`src/rtl/m_ext_unit.sv`:
```
// Iterative RV32M multiply/divide unit: radix-2 shift-add multiply, restoring divide.
// Optional M_EXT_EARLY_OUT_EN lets trivial cases (div by zero, overflow, multiply by 0) skip CALC.
module m_ext_unit #(
    parameter int unsigned XLEN = 32,
    parameter int unsigned ITER = 32
) (
    input  logic            ip_clk,
    input  logic            ip_rst_n,
    input  logic            ip_start,
    input  logic            ip_kill,
    input  logic [2:0]      ip_funct_3,
    input  logic [XLEN-1:0] ip_operand_a,
    input  logic [XLEN-1:0] ip_operand_b,
    output logic [XLEN-1:0] op_result,
    output logic            op_busy,
    output logic            op_done
);

    localparam int unsigned CntW = $clog2(ITER + 1);
    localparam logic [CntW-1:0] CntLast = CntW'(ITER);

    typedef enum logic [1:0] {StIdle, StCalc, StDone} state_e;

    state_e            state_q, state_d;
    logic [CntW-1:0]   cnt_q, cnt_d;
    logic [2:0]        funct_q, funct_d;
    logic              neg_q, neg_d;
    logic              div0_q, div0_d;
    logic [2*XLEN-1:0] prod_q, prod_d;
    logic [XLEN:0]     rem_q, rem_d;
    logic [XLEN-1:0]   quot_q, quot_d;
    logic [XLEN-1:0]   opb_q, opb_d;
    logic [XLEN-1:0]   result_q, result_d;

    logic              a_signed, b_signed, a_neg, b_neg, cap_neg;
    logic [XLEN-1:0]   a_mag, b_mag;
    logic [XLEN:0]     mul_sum;
    logic [2*XLEN-1:0] mul_next;
    logic [XLEN:0]     div_shift;
    logic [XLEN+1:0]   div_diff;
    logic [XLEN:0]     rem_next;
    logic [XLEN-1:0]   quot_next;
    logic [2*XLEN-1:0] prod_fix;
    logic [XLEN-1:0]   final_res;

    // Operand preparation: magnitudes plus the sign the result must carry.
    always_comb begin
        a_signed = (ip_funct_3 == 3'd1) || (ip_funct_3 == 3'd2) ||
                   (ip_funct_3 == 3'd4) || (ip_funct_3 == 3'd6);
        b_signed = (ip_funct_3 == 3'd1) || (ip_funct_3 == 3'd4) || (ip_funct_3 == 3'd6);
        a_neg    = a_signed && ip_operand_a[XLEN-1];
        b_neg    = b_signed && ip_operand_b[XLEN-1];
        a_mag    = a_neg ? -ip_operand_a : ip_operand_a;
        b_mag    = b_neg ? -ip_operand_b : ip_operand_b;
        // Remainder follows the dividend; everything else follows the operand signs.
        cap_neg  = (ip_funct_3[2] && ip_funct_3[1]) ? a_neg : (a_neg ^ b_neg);
    end

`ifdef M_EXT_EARLY_OUT_EN
    logic            eo_div0, eo_ovf, eo_mulz, eo_hit;
    logic [XLEN-1:0] eo_val;

    always_comb begin
        eo_div0 = ip_funct_3[2] && (ip_operand_b == '0);
        eo_ovf  = ((ip_funct_3 == 3'd4) || (ip_funct_3 == 3'd6)) &&
                  (ip_operand_a == {1'b1, {(XLEN-1){1'b0}}}) && (ip_operand_b == '1);
        eo_mulz = !ip_funct_3[2] && ((ip_operand_a == '0) || (ip_operand_b == '0));
        eo_hit  = eo_div0 || eo_ovf || eo_mulz;
        eo_val  = '0;
        if (eo_div0) begin
            eo_val = ip_funct_3[1] ? ip_operand_a : '1;
        end else if (eo_ovf) begin
            eo_val = ip_funct_3[1] ? '0 : {1'b1, {(XLEN-1){1'b0}}};
        end
    end
`endif

    // One iteration of each datapath; only the one matching funct_q matters.
    always_comb begin
        mul_sum   = {1'b0, prod_q[2*XLEN-1:XLEN]} + (prod_q[0] ? {1'b0, opb_q} : '0);
        mul_next  = {mul_sum, prod_q[XLEN-1:1]};
        div_shift = {rem_q[XLEN-1:0], quot_q[XLEN-1]};
        div_diff  = {1'b0, div_shift} - {2'b00, opb_q};
        if (!div_diff[XLEN+1]) begin
            rem_next  = div_diff[XLEN:0];
            quot_next = {quot_q[XLEN-2:0], 1'b1};
        end else begin
            rem_next  = div_shift;
            quot_next = {quot_q[XLEN-2:0], 1'b0};
        end
    end

    always_comb begin
        prod_fix  = neg_q ? -prod_q : prod_q;
        final_res = '0;
        unique case (funct_q)
            3'd0:                   final_res = prod_q[XLEN-1:0];
            3'd1, 3'd2, 3'd3:       final_res = prod_fix[2*XLEN-1:XLEN];
            3'd4, 3'd5: begin
                if (div0_q) final_res = '1;
                else        final_res = neg_q ? -quot_q : quot_q;
            end
            default:                final_res = neg_q ? -rem_q[XLEN-1:0] : rem_q[XLEN-1:0];
        endcase
    end

    always_comb begin
        state_d  = state_q;
        cnt_d    = cnt_q;
        funct_d  = funct_q;
        neg_d    = neg_q;
        div0_d   = div0_q;
        prod_d   = prod_q;
        rem_d    = rem_q;
        quot_d   = quot_q;
        opb_d    = opb_q;
        result_d = result_q;
        unique case (state_q)
            StIdle: begin
                if (ip_start && !ip_kill) begin
                    state_d = StCalc;
                    cnt_d   = '0;
                    funct_d = ip_funct_3;
                    neg_d   = cap_neg;
                    div0_d  = (ip_operand_b == '0);
                    prod_d  = {{XLEN{1'b0}}, a_mag};
                    rem_d   = '0;
                    quot_d  = a_mag;
                    opb_d   = b_mag;
`ifdef M_EXT_EARLY_OUT_EN
                    if (eo_hit) begin
                        state_d  = StDone;
                        result_d = eo_val;
                    end
`endif
                end
            end
            StCalc: begin
                if (ip_kill) begin
                    state_d = StIdle;
                end else if (cnt_q == CntLast) begin
                    state_d  = StDone;
                    result_d = final_res;
                end else begin
                    cnt_d  = cnt_q + CntW'(1);
                    prod_d = mul_next;
                    rem_d  = rem_next;
                    quot_d = quot_next;
                end
            end
            StDone:  state_d = StIdle;
            default: state_d = StIdle;
        endcase
    end

    always_ff @(posedge ip_clk or negedge ip_rst_n) begin
        if (!ip_rst_n) begin
            state_q  <= StIdle;
            cnt_q    <= '0;
            funct_q  <= '0;
            neg_q    <= 1'b0;
            div0_q   <= 1'b0;
            prod_q   <= '0;
            rem_q    <= '0;
            quot_q   <= '0;
            opb_q    <= '0;
            result_q <= '0;
        end else begin
            state_q  <= state_d;
            cnt_q    <= cnt_d;
            funct_q  <= funct_d;
            neg_q    <= neg_d;
            div0_q   <= div0_d;
            prod_q   <= prod_d;
            rem_q    <= rem_d;
            quot_q   <= quot_d;
            opb_q    <= opb_d;
            result_q <= result_d;
        end
    end

    assign op_result = result_q;
    assign op_busy   = (state_q == StCalc);
    assign op_done   = (state_q == StDone);

endmodule

```
`config.mk`:
```
export PLATFORM = asap7
export DESIGN_NAME = m_ext_unit
export DESIGN_NICKNAME = d
export VERILOG_FILES = /design/src/rtl/m_ext_unit.sv
export SDC_FILE = /design/constraint.sdc
export NUM_CORES = 1
export LEC_CHECK = 0
export BUFFER_PORTS_ARGS = -buffer_cell BUFx2_ASAP7_75t_R
export CAP_MARGIN = 10
export CORE_MARGIN = 1
export CORE_UTILIZATION = 60
export CORNER = BC
export DETAILED_ROUTE_END_ITERATION = 8
export GPL_TIMING_DRIVEN = 1
export PLACE_DENSITY = 0.76
export SLEW_MARGIN = 20
export SYNTH_ARGS = -nofsm -noshare
export SYNTH_HDL_FRONTEND = slang
export SYNTH_SLANG_ARGS = --single-unit
export TNS_END_PERCENT = 30
```
`constraint.sdc`:
```
# times in ps, capacitances in fF
create_clock -name ip_clk -period 730 [get_ports ip_clk]
set_clock_uncertainty 20 [all_clocks]
set_input_delay 109.5 -clock ip_clk [delete_from_list [all_inputs] [get_ports ip_clk]]
set_output_delay 109.5 -clock ip_clk [all_outputs]
set_load 2 [all_outputs]
```
==> impl_metrics.py, run 1 <==
metrics = {
    "cells_and_area": {
        "fin_nets": 2466,
        "area_growth_pct": 5.15,
        "fill_cells": 2616,
        "multiInputGateArea_um2": 188,
        "final_core_utilization_pct": 63.9,
        "diodes": 0,
        "fraction_of_layout_instances_using_a_drive_strength_above_1_pct": 37.2,
        "layout.area.seq_um2": 77.7,
    },
    "synth": {
        "yosysUniqueCellTypes": 41,
        "synth_area_um2": 286,
        "syn_area_per_cell_um2": 0.128,
        "synth_sequential_area_ratio_pct": 27.1,
        "synth.ff_latch_count": 205,
        "synth-compound-area-share_pct": 26.4,
        "post_synthesis_async_set_or_reset_flop_share_pct": 100,
        "synth_simple_gate_area_share_pct": 21.4,
        "synthFlopType": "DFFASRHQNx1_ASAP7_75t_R",
        "synth_xor_area_share_pct": 15.3,
        "syn_inst": 2231,
        "main_combinational_cell_family_by_area_after_synthesis": "compound AO/OA/AOI/OAI gates",
        "synthesis.yosys.warnings": 1,
        "synth-adder-area-share_pct": 2.25,
    },
    "timing": {
        "final-hold-violation-count": 0,
        "max_slew_margin_pct": 4.40,
        "fin_crit_sh_pct": 65.0,
        "period_needed_ps": 474,
        "grt_setup_unrepaired": "false",
        "worst-slew-pin-transition_ps": 306,
        "maxSlewViolCount": 0,
        "setup_violations": 0,
        "fmax_mhz": 2110,
        "setup-tns-final_ps": 0,
    },
    "drt": {
        "first_iter_violations": 483,
        "post-route-drc-count": 0,
        "wl_m3_um": 3550,
        "routed-via-count": 21692,
        "drt_pass1_iterations": 4,
        "drt-wirelength-per-cell_um": 2.63,
        "viasPerCell": 8.48,
        "route.antenna.remaining_nets": 0,
        "m4_length_um": 737,
        "postRouteWirelength_um": 6730,
        "wirelength_m2_um": 2280,
    },
    "cts": {
        "tritoncts": "built",
        "cts_resized": 0,
        "cts.repair_timing.setup_buffer_count": 0,
        "ctsHtreeMaxLevel": 1,
        "cts.path.max_buffers": 3,
        "clock_sinks": 205,
        "hold_buffers": 0,
        "clkLatencyLatePin_ps": 63,
        "clk_transition_reported_paths_ps": 13,
        "cts-buffers-inserted": 13,
        "cts-root-buf": "BUFx8_ASAP7_75t_R",
    },
    "die": {
        "starting_density_of_the_core_pct": 60.8,
        "die-width_um": 23.8,
        "floorplan.die_area_um2": 569,
        "coreArea_um2": 471,
        "num_ports": 105,
        "floorplan.die.height_um": 23.8,
        "rows": 80,
    },
    "power_and_ir_drop": {
        "vdd_ir_drop_max_v": 0.00882,
        "power_leakage_nw": 186,
        "clkPwrFrac_pct": 9.7,
        "switching_share_pct": 41.2,
        "power.combinational.fraction_pct": 62.6,
        "cellInternalPower_mw": 1.98,
        "p_seq_share_pct": 27.6,
        "power_density_mw_per_mm2": 11200,
        "power.switching_mw": 1.39,
    },
    "worst_setup_path": {
        "critical_path.startpoint_type": "register",
        "worstSetupStartpoint": "state_q[0]$_DFFE_PN0P_",
        "r2r_startpoint": "state_q[0]$_DFFE_PN0P_",
        "worst_setup_path_end_kind": "register",
        "crit_required_ps": 756,
        "critPathMaxFanout": 64,
        "worstPathArrival_ps": 500,
        "worstSetupPathType": "reg -> reg",
    },
    "global_routing": {
        "grt_pass1_wl_um": 10200,
        "grt-ovfl-total": 0,
        "grt_usage_pct": 13.8,
        "via_count_of_the_first_global_routing_pass": 19213,
        "largest_net_degree_at_the_start_of_global_routing": 112,
    },
    "job": {
        "max-cap-violations": 0,
    },
    "run_status": {
        "outcome": "finished, final reports clean",
    },
    "hold_path": {
        "timing.hold.worst.start": "op_result[27]$_DFFE_PN0P_",
        "hold_class": "reg -> reg",
    },
    "placed_design": {
        "detailed_place_hpwl_um": 4990,
        "io_buffer_count": 104,
        "globalplace.congestion": 0.627,
    },
}
## critical path, cell delays in order, from the launching register on
cell and delay [ps]:
DFFASRHQNx1_ASAP7_75t_R 51, INVx1_ASAP7_75t_R 14, NAND2x1_ASAP7_75t_R 58, OR3x2_ASAP7_75t_R 27, BUFx3_ASAP7_75t_R 62, AND2x2_ASAP7_75t_R 56, INVx1_ASAP7_75t_R 78, OA211x2_ASAP7_75t_R 63
AOI21x1_ASAP7_75t_R 10
## placed cells by master (no fill, tap or decap), types with 3 or more instances in the layout
cell type / n
OR4x1_ASAP7_75t_R: 29
OA21x2_ASAP7_75t_R: 152
AND2x2_ASAP7_75t_R: 142
AOI211x1_ASAP7_75t_R: 15
AO22x1_ASAP7_75t_R: 36
AO32x1_ASAP7_75t_R: 17
OAI21x1_ASAP7_75t_R: 46
AO21x1_ASAP7_75t_R: 184
XNOR2x2_ASAP7_75t_R: 237
AND4x1_ASAP7_75t_R: 49
OA31x2_ASAP7_75t_R: 3
BUFx3_ASAP7_75t_R: 9
AO221x1_ASAP7_75t_R: 48
BUFx2_ASAP7_75t_R: 104
OA22x2_ASAP7_75t_R: 5
XOR2x2_ASAP7_75t_R: 36
BUFx8_ASAP7_75t_R: 4
MAJx2_ASAP7_75t_R: 46
NAND3x1_ASAP7_75t_R: 5
NOR3x1_ASAP7_75t_R: 6
NAND2x1_ASAP7_75t_R: 101
AO211x2_ASAP7_75t_R: 5
AND5x1_ASAP7_75t_R: 13
INVx1_ASAP7_75t_R: 190
OA222x2_ASAP7_75t_R: 6
OR5x1_ASAP7_75t_R: 7
NOR2x1_ASAP7_75t_R: 88
OR3x1_ASAP7_75t_R: 91
OA211x2_ASAP7_75t_R: 62
OAI22x1_ASAP7_75t_R: 9
AOI21x1_ASAP7_75t_R: 54
BUFx16f_ASAP7_75t_R: 11
AND3x1_ASAP7_75t_R: 89
TIEHIx1_ASAP7_75t_R: 205
OR2x2_ASAP7_75t_R: 50
BUFx6f_ASAP7_75t_R: 4
DFFASRHQNx1_ASAP7_75t_R: 205
AOI22x1_ASAP7_75t_R: 14
AO31x2_ASAP7_75t_R: 5
## path summary, 6_finish.rpt
check	end	slack (ps)	cells after the start
max reg2reg	prod_q[23]$_DFFE_PN0P_	256	8
max in group asynchronous	rem_q[3]$_DFFE_PN0P_	487	2
max	prod_q[23]$_DFFE_PN0P_	256	8
min reg2reg	op_result[27]$_DFFE_PN0P_	19	1
min	op_result[27]$_DFFE_PN0P_	19	1
min in group asynchronous	prod_q[26]$_DFFE_PN0P_	37	1
## Yosys cell counts, drive strengths merged (46+ instances only)
cell type    n  share of area, %
AND2       142               4.3
AND3        90               2.7
AND4        49               1.7
AO21       184               5.6
AO221       48               2.4
AOI21       54               2.2
BUF        175               4.5
DFFASRHQN  205                27
INV        190               2.9
MAJ         46               2.1
NAND2      101               3.1
NOR2        88               2.7
OA21       152               5.4
OA211       62               2.5
OAI21       46               1.9
OR2         50               1.5
OR3         92               2.8
XNOR2      238                13
## per-stage QoR
step / hold WS [ps] / total power, mW / instance area [um2] / cells / setup slack (ps)
floorplan: 17.2 / 2.80 / 295 / 2435 / 248
global placement: 18.3 / 2.99 / 296 / 2537 / 257
detailed placement: 18.6 / 3.01 / 296 / 2537 / 254
CTS: 18.8 / 3.33 / 301 / 2556 / 258
global route: 20.0 / 3.45 / 301 / 2557 / 243
finish: 18.7 / 3.36 / 301 / 2557 / 256
## final cells by class
type                    instances  area share (%)
well taps                     160            1.55
tie cells                     205            2.98
multi-input cells            1660            62.3
clock buffers                  17            1.48
clock inverters                 2          0.0629
flip-flops and latches        205            25.8
repair buffers                118            3.09
inverters                     190            2.76
## layer usage
metal	vias up	GRT usage, %	share of wire [%]
M1	7877	-	-
M2	12217	31.6	34
M3	1472	30.8	53
M4	126	2.19	11
M5	0	2.20	2.5
M6	0	0	0
M7	-	0	0
## cells by family after synthesis
group | Yosys count
simple gates | 673
fa+ha+maj | 48
flops | 205
other cells | 1
xor+xnor | 274
buf+inv | 365
compound gates | 665
## state kept, by name, indices dropped and copies added, names as in the netlist
signal and cells:
rem_q 32, div0_q 1, neg_q 1, cnt_q 6, state_q 2, quot_q 32, opb_q 32, funct_q 3
prod_q 64, op_result 32
## power groups by stage
stage	registers, mW	clock network, mW	logic, mW
after CTS	0.925	0.328	2.08
after detailed placement	0.934	0	2.07
after global placement	0.930	0	2.06
after global routing	0.942	0.340	2.17
after floorplan	0.742	0	2.06
final	0.929	0.327	2.11
No activity file was read; power rests on OpenSTA's default activity.
==> run 2, diff against run 1 <==
--- a/config.mk
+++ b/config.mk
@@ -5,6 +5,7 @@
 export SDC_FILE = /design/constraint.sdc
 export NUM_CORES = 1
 export LEC_CHECK = 0
+export ABC_AREA = 1
 export BUFFER_PORTS_ARGS = -buffer_cell BUFx2_ASAP7_75t_R
 export CAP_MARGIN = 10
 export CORE_MARGIN = 1
==> constraint.sdc (replaced) <==
# times in ps, capacitances in fF
create_clock -name ip_clk -period 480 [get_ports ip_clk]
set_clock_uncertainty 20 [all_clocks]
set_input_delay 72 -clock ip_clk [delete_from_list [all_inputs] [get_ports ip_clk]]
set_output_delay 72 -clock ip_clk [all_outputs]
set_load 2 [all_outputs]
==> run 2 against run 1 <==
Highest routed layer is now M7. Global-route usage grew 2.4 points. Sequential cell count is the same. Cell count increased by 23%. Non-clock buffer count rose by 15. Combinational power up 60%. Area after synthesis grew 11%. Clock power increased by 69%. Via count is 17% higher. First-iteration DRC count is 6.2% higher. Die area grew 9.8%. Synthesized cell count up 22%. Clock-buffer cell count grew 3.
==> impl_metrics.py, run 2 <==
metrics = {
    "cts": {
        "clock_sinks": 205,
        "cts.path.max_buffers": 3,
        "cts.repair_timing.setup_buffer_count": 0,
        "cts_resized": 0,
        "clkLatencyLatePin_ps": 68,
        "cts-buffers-inserted": 14,
        "cts-root-buf": "BUFx8_ASAP7_75t_R",
        "tritoncts": "built",
        "clk_transition_reported_paths_ps": 15,
        "hold_buffers": 0,
        "ctsHtreeMaxLevel": 1,
    },
    "timing": {
        "period_needed_ps": 358,
        "fmax_mhz": 2790,
        "maxSlewViolCount": 0,
        "setup_violations": 0,
        "fin_crit_sh_pct": 74.5,
        "worst-slew-pin-transition_ps": 221,
        "grt_setup_unrepaired": "false",
        "max_slew_margin_pct": 31.0,
        "final-hold-violation-count": 0,
        "setup-tns-final_ps": 0,
    },
    "drt": {
        "drt_pass1_iterations": 4,
        "drt-wirelength-per-cell_um": 2.69,
        "routed-via-count": 25324,
        "wl_m3_um": 3870,
        "viasPerCell": 8.08,
        "maxUsedRoutingLayer": "M7",
        "m4_length_um": 1380,
        "first_iter_violations": 513,
        "post-route-drc-count": 0,
        "route.antenna.remaining_nets": 0,
        "wirelength_m2_um": 2960,
        "postRouteWirelength_um": 8440,
    },
    "power_and_ir_drop": {
        "power_density_mw_per_mm2": 14900,
        "vdd_ir_drop_max_v": 0.00548,
        "power.switching_mw": 2.56,
        "power.combinational.fraction_pct": 67.0,
        "clkPwrFrac_pct": 10.9,
        "cellInternalPower_mw": 2.48,
        "switching_share_pct": 50.9,
        "power_leakage_nw": 194,
        "p_seq_share_pct": 22.1,
    },
    "die": {
        "starting_density_of_the_core_pct": 60.9,
        "floorplan.die.height_um": 25.0,
        "floorplan.die_area_um2": 624,
        "coreArea_um2": 521,
        "rows": 84,
        "die-width_um": 25.0,
        "num_ports": 105,
    },
    "run_status": {
        "outcome": "finished, final reports clean",
    },
    "worst_setup_path": {
        "r2r_startpoint": "rem_q[9]$_DFFE_PN0P_",
        "crit_required_ps": 509,
        "r2r_cells": 10,
        "critical-path-slowest-cell": "DFFASRHQNx1_ASAP7_75t_R",
        "r2r_end": "rem_q[28]$_DFFE_PN0P_",
        "worstPathArrival_ps": 387,
        "timing.critical_path.cells": "XNOR2x1, NAND2x2, NOR2x1, AND2x2, INVx1, OAI21x1, AOI21x1, BUFx3, NOR2x1, OAI21x1",
        "worst_setup_path_end_kind": "register",
        "worstSetupPathType": "reg -> reg",
        "critical_path.startpoint_type": "register",
        "timing.reg2reg.setup_slack_ps": 122,
        "critical-path-max-stage-delay_ps": 70,
        "critical_path.n_buffers_inverters": 2,
        "cell_class_contributing_the_biggest_share_of_worst_path_delay": "simple AND/OR/NAND/NOR gates",
        "critPathMaxFanout": 24,
    },
    "placed_design": {
        "io_buffer_count": 104,
        "placed_area_um2": 332,
        "globalplace.congestion": 0.682,
        "detailed_place_hpwl_um": 6930,
    },
    "synth": {
        "synth-compound-area-share_pct": 30.0,
        "synth.ff_latch_count": 205,
        "area_share_of_the_largest_cell_type_after_synthesis_pct": 24.5,
        "synth.most_common_cell": "INVx1_ASAP7_75t_R",
        "ys_top_cells_by_area": "DFFASRHQNx1_ASAP7_75t_R (25%), OAI21x1_ASAP7_75t_R (9.0%), NAND2x1_ASAP7_75t_R (8.1%)",
        "synth-adder-area-share_pct": 0.294,
        "synth_sequential_area_ratio_pct": 24.5,
        "synthesis.yosys.warnings": 1,
        "synth.cells.most_frequent": "INVx1_ASAP7_75t_R (382), NAND2x1_ASAP7_75t_R (294), NOR2x1_ASAP7_75t_R (291)",
        "synthFlopType": "DFFASRHQNx1_ASAP7_75t_R",
        "syn_area_per_cell_um2": 0.116,
        "main_combinational_cell_family_by_area_after_synthesis": "compound AO/OA/AOI/OAI gates",
        "synth_xor_area_share_pct": 6.97,
        "synth_simple_gate_area_share_pct": 29.9,
        "post_synthesis_async_set_or_reset_flop_share_pct": 100,
        "yosysUniqueCellTypes": 47,
        "synth_area_um2": 317,
        "syn_inst": 2725,
        "synth_area_leader_cell": "DFFASRHQNx1_ASAP7_75t_R",
    },
    "hold_path": {
        "timing.hold.worst.start": "ip_funct_3[0]",
        "hold-path-endpoint": "funct_q[0]$_DFFE_PN0P_",
        "hold_class": "in -> reg",
        "hold-path-cell-count": 2,
    },
    "cells_and_area": {
        "fill_cells": 2876,
        "diodes": 0,
        "layout_common_cells": "INVx1_ASAP7_75t_R (381), NAND2x1_ASAP7_75t_R (294), NOR2x1_ASAP7_75t_R (289), OAI21x1_ASAP7_75t_R (245)",
        "fin_nets": 3033,
        "area_growth_pct": 6.55,
        "fraction_of_layout_instances_using_a_drive_strength_above_1_pct": 20.9,
        "post-route-cell-area_um2": 338,
        "final_core_utilization_pct": 64.9,
        "largest-register": "prod_q",
        "largest_register_ffs": 64,
        "final_common_cell": "INVx1_ASAP7_75t_R",
    },
    "job": {
        "max-cap-violations": 0,
    },
    "global_routing": {
        "grt-ovfl-total": 0,
        "grt_pass1_wl_um": 12600,
        "grt_usage_pct": 16.2,
        "largest_net_degree_at_the_start_of_global_routing": 85,
        "via_count_of_the_first_global_routing_pass": 22198,
    },
}
[run 2: changes by cell type after synthesis, sizes merged, moves of 83 or more]
cell	delta
NOR2	+211
NAND2	+204
OAI21	+199
INV	+197
XNOR2	-190
AOI21	+144
OR3	-83
[run 2: through the flow]
stage	power, mW	cells	setup WS [ps]	hold WS (ps)
2_1_floorplan	4.05	2929	186	18.3
3_3_place_gp	4.40	3112	118	19.7
3_5_place_dp	4.43	3112	115	21.2
4_1_cts	4.98	3136	129	0.833
5_1_grt	5.17	3136	117	0.0892
6_report	5.04	3136	122	1.98
[run 2: logic make-up (layout without fill, tap and decap cells)]
| family | after synthesis | count (layout) |
|---|---|---|
| buffers and inverters | 505 | 544 |
| and+or+nand+nor | 1018 | 1018 |
| DFF | 205 | 205 |
| AOI/OAI and AO/OA | 853 | 853 |
| xor gates and xnor gates | 137 | 137 |
| adders and majority gates | 6 | 6 |
| other | 1 | 205 |
[run 2: power by group through the flow]
stage | Combinational [mW] | Clock (mW) | Sequential, mW
3_3_place_gp | 3.29 | 0 | 1.11
5_1_grt | 3.48 | 0.569 | 1.12
2_1_floorplan | 3.09 | 0 | 0.965
3_5_place_dp | 3.32 | 0 | 1.11
4_1_cts | 3.33 | 0.552 | 1.10
6_report | 3.37 | 0.551 | 1.11
[run 2: worst max path at each step]
stage / from / end / cells past startpoint
finish: rem_q[9]$_DFFE_PN0P_ / rem_q[28]$_DFFE_PN0P_ / 10
global route: rem_q[9]$_DFFE_PN0P_ / rem_q[26]$_DFFE_PN0P_ / 11
CTS: rem_q[9]$_DFFE_PN0P_ / rem_q[26]$_DFFE_PN0P_ / 11
detailed placement: ip_funct_3[0] / prod_q[15]$_DFFE_PN0P_ / 11
global placement: ip_funct_3[0] / prod_q[15]$_DFFE_PN0P_ / 11
floorplan: prod_q[0]$_DFFE_PN0P_ / prod_q[43]$_DFFE_PN0P_ / 13
[run 2: per-layer routing]
metal / global-route usage (%) / up-vias
M3: 31.1 / 2160
M4: 5.72 / 169
M6: 0.0609 / 6
M1: - / 9188
M2: 40.1 / 13793
M5: 2.30 / 8
M7: 0.343 / -
[run 2: worst register-to-register path, stage delays in order (launching register included)]
cell and delay (ps):
DFFASRHQNx1_ASAP7_75t_R 70, XNOR2x1_ASAP7_75t_R 36, NAND2x2_ASAP7_75t_R 22, NOR2x1_ASAP7_75t_R 17, AND2x2_ASAP7_75t_R 21, INVx1_ASAP7_75t_R 8
OAI21x1_ASAP7_75t_R 11, AOI21x1_ASAP7_75t_R 49, BUFx3_ASAP7_75t_R 45, NOR2x1_ASAP7_75t_R 29, OAI21x1_ASAP7_75t_R 11
[run 2: area by class of cell]
cell class / instances / area [um2] / area share [%]
clock buffers: 20 / 5.02 / 1.48
clock inverters: 4 / 0.627 / 0.186
inverters: 387 / 17.0 / 5.05
multi-input cells: 2014 / 213 / 63.1
flip-flops and latches: 205 / 77.7 / 23.0
well taps: 168 / 4.90 / 1.45
tie cells: 205 / 8.97 / 2.65
repair buffers: 133 / 10.5 / 3.11
==> run 3, diff against run 2 <==
==> constraint.sdc (replaced) <==
# times in ps, capacitances in fF
create_clock -name ip_clk -period 350 [get_ports ip_clk]
set_clock_uncertainty 20 [all_clocks]
set_input_delay 52.5 -clock ip_clk [delete_from_list [all_inputs] [get_ports ip_clk]]
set_output_delay 52.5 -clock ip_clk [all_outputs]
set_load 2 [all_outputs]
==> run 3 against run 2 <==
Sequential power is 32% higher. Combinational power is 42% higher. Maximum frequency grew 8.4%. Setup slack worse by 100 ps. Critical path type unchanged. Critical endpoint is now rem_q[25]$_DFFE_PN0P_. Highest routed layer is now M6.
==> impl_metrics.py, run 3 (synthesis results as in run 2) <==
metrics = {
    "power_and_ir_drop": {
        "vdd_ir_drop_max_v": 0.00729,
        "p_seq_share_pct": 21.0,
        "clkPwrFrac_pct": 10.7,
        "cellInternalPower_mw": 3.42,
        "power.switching_mw": 3.57,
        "power_density_mw_per_mm2": 20200,
        "power.combinational.fraction_pct": 68.3,
        "power_leakage_nw": 201,
        "switching_share_pct": 51.1,
    },
    "cells_and_area": {
        "final_common_cell": "INVx1_ASAP7_75t_R",
        "diodes": 0,
        "largest-register": "prod_q",
        "fill_cells": 2901,
        "fraction_of_layout_instances_using_a_drive_strength_above_1_pct": 23.7,
        "area_growth_pct": 9.33,
        "layout.area.seq_um2": 77.7,
        "multiInputGateArea_um2": 213,
        "layout_common_cells": "INVx1_ASAP7_75t_R (381), NAND2x1_ASAP7_75t_R (294), NOR2x1_ASAP7_75t_R (289), OAI21x1_ASAP7_75t_R (245)",
        "post-route-cell-area_um2": 347,
        "largest_register_ffs": 64,
        "fin_nets": 3141,
    },
    "job": {
        "max-cap-violations": 0,
    },
    "worst_setup_path": {
        "crit_required_ps": 378,
        "worst_setup_path_end_kind": "register",
        "r2r_cells": 11,
        "critical_path.startpoint_type": "register",
        "critical-path-max-stage-delay_ps": 56,
        "critical-path-slowest-cell": "DFFASRHQNx1_ASAP7_75t_R",
        "worstSetupPathType": "reg -> reg",
        "timing.reg2reg.setup_slack_ps": 20,
        "cell_class_contributing_the_biggest_share_of_worst_path_delay": "compound AO/OA/AOI/OAI gates",
        "worstPathArrival_ps": 358,
        "r2r_startpoint": "opb_q[0]$_DFFE_PN0P_",
        "timing.critical_path.cells": "INVx1, NAND2x1, AO21x1, AOI21x1, OAI21x1, AOI21x1, OAI21x1, AOI21x1, BUFx6f, NOR2x1, OAI21x1",
        "r2r_end": "rem_q[25]$_DFFE_PN0P_",
        "critPathMaxFanout": 35,
        "critical_path.n_buffers_inverters": 2,
    },
    "die": {
        "num_ports": 105,
        "floorplan.die.height_um": 25.0,
        "floorplan.die_area_um2": 624,
        "rows": 84,
        "die-width_um": 25.0,
        "coreArea_um2": 521,
        "starting_density_of_the_core_pct": 60.9,
    },
    "timing": {
        "setup_ws_ps": 20.1,
        "fin_crit_sh_pct": 94.3,
        "grt_setup_unrepaired": "false",
        "setup_violations": 0,
        "period_needed_ps": 330,
        "fmax_mhz": 3030,
        "max_slew_margin_pct": 30.9,
        "worst-slew-pin-transition_ps": 221,
        "final-hold-violation-count": 0,
        "maxSlewViolCount": 0,
        "setup-tns-final_ps": 0,
        "timing.hold.ws_ps": 1.78,
    },
    "cts": {
        "cts-buffers-inserted": 14,
        "cts-root-buf": "BUFx8_ASAP7_75t_R",
        "clkLatencyLatePin_ps": 68,
        "clk_transition_reported_paths_ps": 15,
        "ctsHtreeMaxLevel": 1,
        "clock_sinks": 205,
        "tritoncts": "built",
        "cts.path.max_buffers": 3,
    },
    "drt": {
        "postRouteWirelength_um": 8600,
        "viasPerCell": 7.93,
        "first_iter_violations": 608,
        "drt_pass1_iterations": 4,
        "maxUsedRoutingLayer": "M6",
        "routed-via-count": 25733,
        "wl_m3_um": 4090,
        "wirelength_m2_um": 2900,
        "drt-wirelength-per-cell_um": 2.65,
        "post-route-drc-count": 0,
        "route.antenna.remaining_nets": 0,
        "m4_length_um": 1460,
    },
    "placed_design": {
        "place_ws_ps": 37.3,
        "globalplace.congestion": 0.673,
        "placed_area_um2": 336,
        "detailed_place_hpwl_um": 7060,
        "io_buffer_count": 104,
    },
    "global_routing": {
        "via_count_of_the_first_global_routing_pass": 22663,
        "grt_usage_pct": 16.5,
        "grt-ovfl-total": 0,
        "grt_pass1_wl_um": 12900,
        "largest_net_degree_at_the_start_of_global_routing": 59,
    },
    "hold_path": {
        "hold_class": "in -> reg",
        "hold-path-cell-count": 4,
        "timing.hold.worst.start": "ip_operand_a[16]",
        "hold-path-endpoint": "prod_q[16]$_DFFE_PN0P_",
    },
    "run_status": {
        "outcome": "finished, final reports clean",
    },
}
## run 3: worst max path at each step
stage	from	to	slack, ps	cells past startpoint
detailed placement	opb_q[0]$_DFFE_PN0P_	rem_q[0]$_DFFE_PN0P_	37	12
floorplan	prod_q[0]$_DFFE_PN0P_	prod_q[43]$_DFFE_PN0P_	56	13
global placement	opb_q[0]$_DFFE_PN0P_	rem_q[0]$_DFFE_PN0P_	41	12
CTS	prod_q[0]$_DFFE_PN0P_	prod_q[55]$_DFFE_PN0P_	33	13
finish	opb_q[0]$_DFFE_PN0P_	rem_q[25]$_DFFE_PN0P_	20	11
global route	opb_q[0]$_DFFE_PN0P_	rem_q[25]$_DFFE_PN0P_	17	11
## run 3: worst min-delay path, cell delays in order
cell,delay [ps]
BUFx2_ASAP7_75t_R,10
BUFx2_ASAP7_75t_R,13
AO21x1_ASAP7_75t_R,18
OAI21x1_ASAP7_75t_R,8
## run 3: routing by layer
layer | vias to the layer above | GRT usage [%]
M1 | 9408 | -
M2 | 13936 | 39.7
M3 | 2246 | 32.8
M4 | 133 | 6.65
M5 | 10 | 1.41
M6 | 0 | 0.132
M7 | - | 0
## run 3: power groups by stage
stage          clock, mW  sequential (mW)  combinational (mW)
3_5_place_dp           0             1.47                4.68
3_3_place_gp           0             1.47                4.64
6_report           0.747             1.47                4.78
5_1_grt            0.774             1.48                4.92
4_1_cts            0.747             1.46                4.71
2_1_floorplan          0             1.32                4.24
## run 3: area by class of cell
cell class / count / area share [%]
multi-input cells: 2014 / 61.5
flip-flops and latches: 205 / 22.4
repair buffers: 241 / 5.55
inverters: 387 / 4.92
tie cells: 205 / 2.59
well taps: 168 / 1.41
clock buffers: 18 / 1.33
clock inverters: 6 / 0.320
## run 3: metrics by stage
step                      instances  total power [mW]  utilization (%)
final                          3244              7.00             66.6
after global routing           3244              7.17             66.6
after CTS                      3242              6.91             66.6
after detailed placement       3152              6.15             64.5
after global placement         3152              6.11             64.5
after floorplan                2929              5.56                -
## run 3: timing repair
item / CTS / global route
hold buffers: 66 / 2
setup buffers: 0 / 0
hold endpoints to repair: 89 / 3
resized for setup: 0 / 0
